--- src/rtl/gshare_bht.sv ---
// gshare_bht: 2^N saturating-counter predictor, zero-cycle prediction, no backpressure (stall only freezes GHR).
// BHT_GSHARE_EN selects gshare hashing with a speculative GHR; undefined builds a bimodal table with o_ghr tied to 0.
module gshare_bht #(
   parameter int SET_COUNT     = 64,
   parameter int INDEX_WIDTH   = 6,
   parameter int SATUR_COUNT_W = 2,
   parameter int GHR_WIDTH     = 6
) (
   input  logic                     i_clk,
   input  logic                     i_arst,
   input  logic                     i_stall_fetch,
   input  logic                     i_fetch_branch,
   input  logic [INDEX_WIDTH-1:0]   i_set_index,
   input  logic                     i_bht_update,
   input  logic                     i_branch_taken,
   input  logic                     i_mispredict,
   input  logic [INDEX_WIDTH-1:0]   i_set_index_exec,
   input  logic [GHR_WIDTH-1:0]     i_ghr_exec,
   output logic                     o_bht_pred_taken,
   output logic [GHR_WIDTH-1:0]     o_ghr
);

   localparam logic [SATUR_COUNT_W-1:0] WEAK_NT = SATUR_COUNT_W'((1 << (SATUR_COUNT_W - 1)) - 1);
   localparam logic [SATUR_COUNT_W-1:0] CNT_MAX = {SATUR_COUNT_W{1'b1}};

   logic [SATUR_COUNT_W-1:0] table_q [SET_COUNT];
   logic [INDEX_WIDTH-1:0]   rd_idx;
   logic [INDEX_WIDTH-1:0]   wr_idx;
   logic [SATUR_COUNT_W-1:0] cnt_cur;
   logic [SATUR_COUNT_W-1:0] cnt_next;

`ifdef BHT_GSHARE_EN
   logic [GHR_WIDTH-1:0] ghr_q;

   assign rd_idx = i_set_index ^ INDEX_WIDTH'(ghr_q);
   assign wr_idx = i_set_index_exec ^ INDEX_WIDTH'(i_ghr_exec);
   assign o_ghr  = ghr_q;

   // Shift-in via truncating cast keeps GHR_WIDTH = 1 legal without a special case.
   always_ff @(posedge i_clk or posedge i_arst) begin
      if (i_arst) begin
         ghr_q <= '0;
      end else if (i_bht_update && i_mispredict) begin
         ghr_q <= GHR_WIDTH'({i_ghr_exec, i_branch_taken});
      end else if (i_fetch_branch && !i_stall_fetch) begin
         ghr_q <= GHR_WIDTH'({ghr_q, o_bht_pred_taken});
      end
   end
`else
   logic unused_inputs;

   assign rd_idx        = i_set_index;
   assign wr_idx        = i_set_index_exec;
   assign o_ghr         = '0;
   assign unused_inputs = ^{i_stall_fetch, i_fetch_branch, i_mispredict, i_ghr_exec};
`endif

   assign o_bht_pred_taken = table_q[rd_idx][SATUR_COUNT_W-1];
   assign cnt_cur          = table_q[wr_idx];

   always_comb begin
      cnt_next = cnt_cur;
      if (i_branch_taken) begin
         if (cnt_cur != CNT_MAX) cnt_next = cnt_cur + 1'b1;
      end else begin
         if (cnt_cur != '0) cnt_next = cnt_cur - 1'b1;
      end
   end

   always_ff @(posedge i_clk or posedge i_arst) begin
      if (i_arst) begin
         for (int i = 0; i < SET_COUNT; i++) table_q[i] <= WEAK_NT;
      end else if (i_bht_update) begin
         table_q[wr_idx] <= cnt_next;
      end
   end

endmodule

--- config.mk ---
export PLATFORM = asap7
export DESIGN_NAME = gshare_bht
export DESIGN_NICKNAME = d
export VERILOG_FILES = /design/src/rtl/gshare_bht.sv
export SDC_FILE = /design/constraint.sdc
export NUM_CORES = 1
export LEC_CHECK = 0
export BUFFER_PORTS_ARGS = -buffer_cell BUFx2_ASAP7_75t_R
export CAP_MARGIN = 10
export CELL_PAD_IN_SITES_DETAIL_PLACEMENT = 0
export CELL_PAD_IN_SITES_GLOBAL_PLACEMENT = 1
export CORE_UTILIZATION = 40
export CORNER = BC
export CTS_BUF_LIST = BUFx16f_ASAP7_75t_R
export CTS_CLUSTER_DIAMETER = 10
export DETAILED_ROUTE_END_ITERATION = 10
export PLACE_DENSITY = 0.81
export SLEW_MARGIN = 20
export SYNTH_ARGS = -nofsm -noshare
export SYNTH_HDL_FRONTEND = slang
export SYNTH_SLANG_ARGS = --single-unit
export TNS_END_PERCENT = 30
--- constraint.sdc ---
# times in ps, capacitances in fF
create_clock -name i_clk -period 443 [get_ports i_clk]
set_input_delay 44.3 -clock i_clk [delete_from_list [all_inputs] [get_ports i_clk]]
set_output_delay 44.3 -clock i_clk [all_outputs]
set_load 2 [all_outputs]
==> results of run 1 <==
==> power by group through the flow <==
stage | registers (W) | logic (W) | clock network [W]
2_1_floorplan | 0.000547 | 0.000404 | 0
3_3_place_gp | 0.000552 | 0.000430 | 0
3_5_place_dp | 0.000552 | 0.000433 | 0
4_1_cts | 0.000546 | 0.000435 | 0.000580
5_1_grt | 0.000550 | 0.000455 | 0.000594
6_report | 0.000546 | 0.000437 | 0.000579
==> through the flow <==
stage | cells | util [%] | hold WS (ps) | total power, W
global route | 1174 | 45.1 | 17.9 | 0.00160
floorplan | 1047 | - | 46.1 | 0.000951
global placement | 1143 | 42.9 | 46.9 | 0.000982
detailed placement | 1143 | 42.9 | 47.6 | 0.000985
finish | 1174 | 45.1 | 17.4 | 0.00156
CTS | 1174 | 45.1 | 18.2 | 0.00156
==> Yosys cell counts, drive strengths merged (2+ instances only) <==
cell	instances
OR3	23
AO221	4
NOR2	7
AO32	3
MAJ	2
OA21	144
AND2	14
NAND2	196
BUF	73
DFFASRHQN	128
OR4	6
AO21	98
OA211	90
AND3	23
INV	96
==> layout make-up <==
| type | instances | area [µm²] | area share [%] |
|---|---|---|---|
| multi-input cells | 616 | 59.5 | 45.0 |
| flip-flops and latches | 128 | 48.5 | 36.7 |
| tie cells | 134 | 5.86 | 4.44 |
| clock buffers | 17 | 5.45 | 4.13 |
| inverters | 96 | 4.27 | 3.23 |
| repair buffers | 43 | 3.94 | 2.98 |
| well taps | 126 | 3.67 | 2.78 |
| clock inverters | 14 | 0.962 | 0.728 |
==> worst reg2reg max path, delay by kind of cell, from the launching register on <==
| kind | cells | stage delay [ps] |
|---|---|---|
| AND/OR/NAND/NOR | 3 | 75 |
| flip-flops | 1 | 51 |
| adder cells (fa/ha/maj) | 1 | 39 |
| AO/OA/AOI/OAI | 4 | 106 |
| buffers and inverters | 1 | 35 |
==> cell families after synthesis <==
family,synth area share (%)
compound gates,29.5
simple gates,20.2
buf+inv,9.28
flops,40.7
fa+ha+maj,0.245
other cells,0.0734
==> layer usage <==
layer / global-route usage (%) / vias up
M1: - / 3207
M2: 23.5 / 5164
M3: 19.3 / 589
M4: 2.28 / 34
M5: 1.70 / 2
M6: 0.0340 / 0
M7: 0 / -
==> worst paths after layout <==
| kind | from | end | cells past startpoint |
|---|---|---|---|
| max in group asynchronous | i_arst | table_q[6] | 3 |
| worst max-delay path | i_set_index_exec[0] | table_q[74] | 11 |
| worst min-delay path | i_arst | table_q[43] | 2 |
| min in group i_clk | i_branch_taken | table_q[84] | 3 |
| worst min register to register | table_q[46] | table_q[46] | 2 |
| worst max register to register | table_q[49] | table_q[74] | 9 |
==> cells in the final DEF, fill, tap and decap left out, types with 6 or more instances in the layout <==
master / Yosys / final
NAND2x1: 196 / 196
OA21x2: 144 / 144
DFFASRHQNx1: 128 / 128
TIEHIx1: 1 / 128
AO21x1: 98 / 98
INVx1: 94 / 96
OA211x2: 90 / 90
AND3x1: 23 / 23
OR3x1: 23 / 23
BUFx3: 2 / 20
BUFx16f: 0 / 17
BUFx2: 51 / 16
AND2x2: 14 / 14
NOR2x1: 7 / 7
BUFx6f: 15 / 7
INVx3: 1 / 6
OR4x1: 6 / 6
TIELOx1: 1 / 6
==> flow_summary_export.csv, run 1 <==
group,metric,value,unit
clock_tree,cts_root_buf,"BUFx16f",
yosys,yosys_warnings,1,
floorplan,die_area,371,µm²
yosys,synth_area_leaders,"DFFASRHQNx1 41%, NAND2x1 14%, OA21x2 12%",
setup_path,ff2ff_setup_slack,130,ps
power_and_ir_drop,power.internal,0.00108,W
floorplan,die_height,19.3,µm
setup_path,critPathArrivalTime,375,ps
power_and_ir_drop,p_seq_share,35.0,%
clock_tree,cts_hold_buf,0,
finish,reg_top3,"table_q (128)",
sta,slew_headroom,49.3,%
drt,vias_per_cell,7.66,
yosys,synth_flop_cell,"DFFASRHQNx1",
clock_tree,cts_max_level,4,
power_and_ir_drop,p_sw_share,30.7,%
place,numPortBuffers,16,
grt,grt.overflow.total,0,
sta,fin_crit_sh,76.2,%
floorplan,fp-row-count,63,
drt,routed_wl,2900,µm
power_and_ir_drop,power_frac_comb,28.0,%
setup_path,end_kind,"flip-flop",
grt,grt_pass1_wl,4370,µm
floorplan,start_util,40.7,%
setup_path,critPathLaunchType,"primary input",
finish,final_layout_size_suffix_gt1_share,31.2,%
drt,wl_m3,1440,µm
setup_path,critical_path_required,481,ps
power_and_ir_drop,power_frac_clock,37.1,%
sta,min_period,338,ps
power_and_ir_drop,peakVddDrop,5030,µV
clock_tree,cts_made_buffers,17,
setup_path,cp_num_buf_inv,3,
drt,dr.pass1.iters,4,
power_and_ir_drop,leakage,70.7,nW
drt,wire_per_inst,2.47,µm
sta,slew_violations,0,
place,place_congestion,0.595,
yosys,synth-async-reset-ratio,100,%
clock_tree,clk_pin_slew_worst_paths,9,ps
outcome,outcome,"finished clean",
run,cap_violations,0,
sta,rsz0062_at_grt,"false",
yosys,yosysTopAreaCell,"DFFASRHQNx1",
place,place_area,126,µm²
grt,grt_pass1_vias,7860,
finish,area_growth,10.9,%
sta,setup_viol,0,
setup_path,slowest_stage,"OR5x1",
yosys,synth.cell_area,119,µm²
yosys,ys_ff_latch,128,
sta,clock_skew,8.93,ps
drt,vias,8996,
clock_tree,cts_sinks,128,
finish,top_register,"table_q",
yosys,synth_top_area_share,40.7,%
yosys,synth_cell_types,29,
sta,fin_tns_setup,0,ps
setup_path,cp_common_cell,"OA211x2",
finish,postLayoutCellArea,132,µm²
yosys,yosysSeqAreaShare,40.7,%
clock_tree,insertion_delay,50,ps
floorplan,core,293,µm²
finish,fillers,1506,
floorplan,io-pin-count,32,
hold_path,hold_class,"primary input to asynchronous set/reset pin",
sta,max_freq,2.96,GHz
drt,wl_m2,1110,µm
yosys,syn_inst,915,
finish,n_antenna_cell,0,
drt,wl_m4,315,µm
drt,remaining_drc_errors,0,
setup_path,worstPathMaxFanout,42,
finish,nets,1061,
finish,largest_reg_flops,128,
clock_tree,cts_tree,"done",
power_and_ir_drop,power_switching,0.000480,W
drt,drt_iter0_drc,277,
yosys,syn_area_per_cell,0.130,µm²
setup_path,max_stage_delay,40,ps
setup_path,path_cells,"BUFx2 -> BUFx6f -> NAND2x1 -> OA211x2 -> OA211x2 -> OR4x1 -> AO221x1 -> OR5x1 -> MAJx3 -> BUFx3 -> OA21x2",
grt,grt_usage,9.58,%
setup_path,critical-path-top-delay-family,"compound AO/OA/AOI/OAI gates",
floorplan,dieWidth,19.3,µm
place,hpwlAfterDp,1890,µm
setup_path,critPathKind,"primary input to flip-flop",
drt,drt.antenna.violating_nets,0,
clock_tree,cts_setup_buffers,0,
sta,worst_pin_slew,162,ps
place,dp_slack,74.6,ps
sta,hold_violations,0,
power_and_ir_drop,p_per_area,11800,nW/µm²
sta,worst_slack,105,ps
clock_tree,clock_path_buffers,2,
grt,grt_start_max_net_pins,49,
clock_tree,cts_resized,0,
Note: power is estimated with default switching activity, not from simulation.
==> run 2: changes to the inputs <==
- clock period: 443 -> 290 ps (I/O delays scaled with it)
==> run 2 against run 1 <==
  * Total power grew 57%
  * Final cell count increased by 4.4%
  * Setup slack worse by 99 ps
  * Combinational power is 64% higher
  * Die area unchanged
  * Critical path depth shrank 2
  * Clock power up 56%
  * Via count rose by 2.3%
  * Global-route usage rose by 0.31 points
  * Clock skew fell by 3.8 ps
  * Sequential share of layout area down 1.4 points
  * Sequential cell count stayed put
  * Critical path type is now flip-flop to output port
==> flow_summary_export.csv, run 2 (synthesis results as in run 1) <==
group,metric,value,unit
outcome,outcome,"finished clean",
sta,setup_viol,0,
finish,top_register,"table_q",
clock_tree,cts_max_level,4,
clock_tree,cts_hold_buf,0,
finish,mostFrequentLayoutCells,"196 x NAND2x1, 144 x OA21x2, 128 x DFFASRHQNx1, 128 x TIEHIx1, 98 x AO21x1",
drt,wl_m4,322,µm
grt,grt_start_max_net_pins,42,
clock_tree,cts_sinks,128,
setup_path,end_kind,"output port",
finish,largest_reg_flops,128,
sta,fin_crit_sh,97.7,%
sta,slew_headroom,55.8,%
setup_path,reg2regPathDepth,9,
clock_tree,insertion_delay,48,ps
setup_path,slowest_stage,"DFFASRHQNx1",
floorplan,core,293,µm²
finish,reg_top3,"table_q (128)",
floorplan,dieWidth,19.3,µm
setup_path,r2r_end,"table_q[30]",
sta,max_freq,3.53,GHz
finish,final_util,46.9,%
power_and_ir_drop,peakVddDrop,7430,µV
clock_tree,cts_root_buf,"BUFx16f",
hold_path,hold_class,"primary input to asynchronous set/reset pin",
place,hpwlAfterDp,2070,µm
clock_tree,cts_made_buffers,17,
drt,vias,9200,
setup_path,path_cells,"BUFx3 -> NAND2x1 -> OA211x2 -> OR3x1 -> AND3x1 -> OR3x1 -> OA211x2 -> AO21x1 -> BUFx2",
setup_path,ff2ff_setup_slack,9,ps
power_and_ir_drop,p_per_area,17800,nW/µm²
place,dp.cells,1192,
setup_path,worstPathMaxFanout,2,
drt,wire_per_inst,2.40,µm
drt,remaining_drc_errors,0,
floorplan,die_area,371,µm²
setup_path,critPathArrivalTime,254,ps
drt,dr.pass1.iters,4,
grt,grt_pass1_wl,4490,µm
finish,area_growth,15.4,%
sta,hold_violations,0,
place,place_congestion,0.598,
clock_tree,clock_path_buffers,2,
sta,fin_tns_setup,0,ps
place,place_area,131,µm²
setup_path,critPathKind,"flip-flop to output port",
sta,worst_pin_slew,141,ps
grt,grt_usage,9.88,%
setup_path,reg2reg_from,"table_q[49]",
finish,layout_commonest_cell,"NAND2x1",
place,numPortBuffers,16,
drt,vias_per_cell,7.50,
grt,grt.overflow.total,0,
floorplan,start_util,40.7,%
finish,nets,1112,
sta,rsz0062_at_grt,"false",
finish,final_layout_size_suffix_gt1_share,34.6,%
drt,drt.antenna.violating_nets,0,
drt,wl_m3,1490,µm
setup_path,critical_path_required,261,ps
setup_path,crit_start,"table_q[121]",
drt,routed_wl,2950,µm
clock_tree,clk_pin_slew_worst_paths,10,ps
floorplan,io-pin-count,32,
setup_path,critPathLaunchType,"flip-flop",
clock_tree,cts_tree,"done",
finish,postLayoutCellArea,138,µm²
sta,clock_skew,5.17,ps
power_and_ir_drop,leakage,75.3,nW
run,cap_violations,0,
floorplan,fp-row-count,63,
sta,min_period,283,ps
finish,instances_no_fill,1226,
sta,slew_violations,0,
grt,grt_pass1_vias,8102,
floorplan,die_height,19.3,µm
drt,drt_iter0_drc,271,
finish,n_antenna_cell,0,
drt,wl_m2,1110,µm
setup_path,max_stage_delay,42,ps
## run 2: worst max-delay path, delay by kind of cell (launching register included)
| kind | cells | cell delay [ps] |
|---|---|---|
| buffers and inverters | 2 | 33 |
| AND/OR/NAND/NOR | 4 | 63 |
| AO/OA/AOI/OAI | 3 | 68 |
| flip-flops | 1 | 42 |
## run 2: worst max path at each step
| stage | depth (start not counted) | endpoint | slack, ps |
|---|---|---|---|
| after global placement | 11 | table_q[87] | -12 |
| after CTS | 9 | o_bht_pred_taken | 5 |
| final | 9 | o_bht_pred_taken | 7 |
| after global routing | 9 | o_bht_pred_taken | 0.4 |
| after floorplan | 11 | table_q[105] | 17 |
| after detailed placement | 11 | table_q[87] | -11 |
## run 2: timing repair
action                     CTS  global route
setup endpoints to repair    1             1
setup buffers                1             1
gates resized for setup      0             0
## run 2: per-stage QoR
step	power (W)	hold WS (ps)	worst slack, ps
2_1_floorplan	0.00145	46.1	16.7
3_3_place_gp	0.00154	47.3	-11.5
3_5_place_dp	0.00155	47.7	-10.9
4_1_cts	0.00245	5.39	4.60
5_1_grt	0.00251	3.00	0.406
6_report	0.00245	1.59	6.54
## run 2: final cells by class
class | count | area, µm²
fill | 1532 | 155
tie | 134 | 5.86
sequential | 128 | 48.5
inverter | 96 | 4.27
tap | 126 | 3.67
multi-input combinational | 616 | 59.5
clock inverter | 15 | 1.17
timing repair buffer | 94 | 9.10
clock buffer | 17 | 5.45
## run 2: where the power goes
part	internal [W]	leakage [nW]	total, W	switching (W)
logic	0.000384	53.9	0.000715	0.000331
registers	0.000747	15.1	0.000830	0.0000833
clock network	0.000560	6.36	0.000906	0.000346
total	0.00169	75.3	0.00245	0.000760
## run 2: per-layer routing
| layer | GRT usage, % | part of all wire, % | up-vias |
|---|---|---|---|
| M1 | - | - | 3310 |
| M2 | 23.9 | 38 | 5264 |
| M3 | 20.5 | 51 | 590 |
| M4 | 2.22 | 11 | 36 |
| M5 | 1.48 | 0.95 | 0 |
| M6 | 0 | 0 | 0 |
| M7 | 0 | 0 | - |
==> run 3: changes to the inputs <==
- CORE_UTILIZATION: 40 -> 35
- PLACE_DENSITY: 0.81 -> 0.7
- REMOVE_ABC_BUFFERS: default -> 1
==> run 3 against run 2 <==
  * Sequential share of layout area decreased by 0.36 points
  * Clock skew increased by 0.096 ps
  * Non-clock buffer count increased by 8
  * Register-to-register slack about the same
  * Fmax increased by 0.40%
  * Combinational power about the same
  * Critical path depth unchanged
  * Core utilization decreased by 5.8 points
  * Critical path type is now flip-flop to flip-flop
  * Final cell count increased by 1.5%
  * Hold slack improved by 5.0 ps
  * Sequential cell count unchanged
==> flow_summary_export.csv, run 3 (synthesis results as in run 1) <==
group,metric,value,unit
floorplan,start_util,35.2,%
setup_path,critPathLaunchType,"flip-flop",
clock_tree,cts_made_buffers,17,
power_and_ir_drop,peakVddDrop,6720,µV
place,hpwlAfterDp,2150,µm
grt,grt_pass1_vias,7995,
setup_path,critPathKind,"flip-flop to flip-flop",
power_and_ir_drop,leakage,76.3,nW
drt,vias,9204,
sta,hold_violations,0,
run,cap_violations,0,
sta,fin_tns_setup,0,ps
finish,postLayoutCellArea,139,µm²
grt,grt_usage,9.04,%
floorplan,dieWidth,20.4,µm
place,place_congestion,0.570,
setup_path,critical_path_required,330,ps
drt,wire_per_inst,2.47,µm
sta,fin_crit_sh,97.4,%
finish,largest_reg_flops,128,
setup_path,path_cells,"NAND2x1 -> OA211x2 -> OA211x2 -> OR4x1 -> AO221x1 -> OR5x1 -> MAJx3 -> BUFx6f -> OA21x2",
setup_path,cp_common_cell,"OA211x2",
drt,dr.pass1.iters,4,
hold_path,hold_class,"primary input to asynchronous set/reset pin",
finish,final_util,41.1,%
setup_path,max_stage_delay,46,ps
finish,top_register,"table_q",
drt,remaining_drc_errors,0,
finish,nets,1120,
finish,reg_top3,"table_q (128)",
grt,grt.overflow.total,0,
clock_tree,cts_root_buf,"BUFx16f",
setup_path,worstPathMaxFanout,15,
sta,worst_pin_slew,123,ps
setup_path,cp_num_buf_inv,1,
finish,area_growth,16.6,%
sta,timing.hold.ws,6.58,ps
setup_path,critPathArrivalTime,322,ps
sta,setup_viol,0,
sta,min_period,282,ps
floorplan,io-pin-count,32,
drt,drt.antenna.violating_nets,0,
outcome,outcome,"finished clean",
clock_tree,clk_pin_slew_worst_paths,10,ps
clock_tree,cts_max_level,4,
setup_path,end_kind,"flip-flop",
drt,wl_m4,232,µm
sta,max_freq,3.54,GHz
grt,grt_start_max_net_pins,43,
place,place_area,132,µm²
clock_tree,cts_setup_buffers,0,
clock_tree,insertion_delay,48,ps
finish,mostFrequentLayoutCells,"196 x NAND2x1, 144 x OA21x2, 128 x DFFASRHQNx1, 128 x TIEHIx1, 98 x AO21x1",
setup_path,slowest_stage,"DFFASRHQNx1",
finish,n_antenna_cell,0,
sta,slew_violations,0,
finish,layout_commonest_cell,"NAND2x1",
drt,vias_per_cell,7.40,
floorplan,die_area,418,µm²
finish,final_layout_size_suffix_gt1_share,35.2,%
clock_tree,cts_tree,"done",
setup_path,critical-path-top-delay-family,"compound AO/OA/AOI/OAI gates",
grt,grt_pass1_wl,4580,µm
place,numPortBuffers,16,
drt,drt_iter0_drc,274,
sta,clock_skew,5.26,ps
clock_tree,cts_sinks,128,
power_and_ir_drop,p_per_area,17700,nW/µm²
sta,slew_headroom,61.6,%
drt,wl_m3,1560,µm
drt,routed_wl,3080,µm
floorplan,core,338,µm²
drt,wl_m2,1240,µm
floorplan,die_height,20.4,µm
floorplan,fp-row-count,68,
sta,rsz0062_at_grt,"false",
clock_tree,clock_path_buffers,2,
==> run 3: cell types whose count changed in the layout (fill, tap and decap cells not counted) <==
cell | before | now
BUFx6f | 19 | 26
INVx4 | 1 | 4
INVx5 | 5 | 3
BUFx2 | 16 | 17
INVx1 | 94 | 93
==> run 3: timing repair <==
action / 4_1_cts / 5_1_grt
hold endpoints to repair: 8 / 0
hold buffers: 1 / 0
gates resized for setup: 0 / 0
==> run 3: report_power, final <==
| group | switching [W] | internal (W) |
|---|---|---|
| Clock | 0.000356 | 0.000560 |
| Sequential | 0.0000868 | 0.000746 |
| Combinational | 0.000329 | 0.000384 |
| Total | 0.000772 | 0.00169 |
==> run 3: routing by layer <==
layer / track usage, % / vias to the layer above / part of all wire (%)
M1: - / 3326 / -
M2: 22.0 / 5389 / 40
M3: 18.5 / 453 / 51
M4: 1.85 / 36 / 7.5
M5: 1.56 / 0 / 1.2
M6: 0 / 0 / 0
M7: 0 / - / 0
==> run 3: worst min-delay path, stage by stage <==
cell and delay [ps]:
BUFx2 10, BUFx2 13, INVx3 18
==> run 3: layout make-up <==
| cell class | instances | area (µm²) |
|---|---|---|
| tie | 134 | 5.86 |
| tap | 136 | 3.97 |
| timing repair buffer | 102 | 10.2 |
| inverter | 96 | 4.27 |
| fill | 1711 | 199 |
| clock buffer | 17 | 5.45 |
| sequential | 128 | 48.5 |
| clock inverter | 15 | 1.18 |
| multi-input combinational | 616 | 59.5 |
==> run 3: path summary, 6_finish.rpt <==
check	startpoint	end	slack [ps]	cells after the start
setup / recovery	table_q[49]	table_q[79]	8	9
hold / removal	i_arst	table_q[111]	7	3
setup reg to reg	table_q[49]	table_q[79]	8	9
hold reg to reg	table_q[46]	table_q[46]	48	2
max in group asynchronous	i_arst	table_q[90]	172	4
min in group i_clk	i_branch_taken	table_q[121]	30	3
==> run 3: metrics by stage <==
stage	cells	setup slack, ps	power, W
floorplan	974	-144	0.00139
global route	1244	3.54	0.00252
global placement	1211	-12.6	0.00155
CTS	1244	11.2	0.00247
detailed placement	1211	-13.4	0.00155
finish	1244	7.67	0.00246
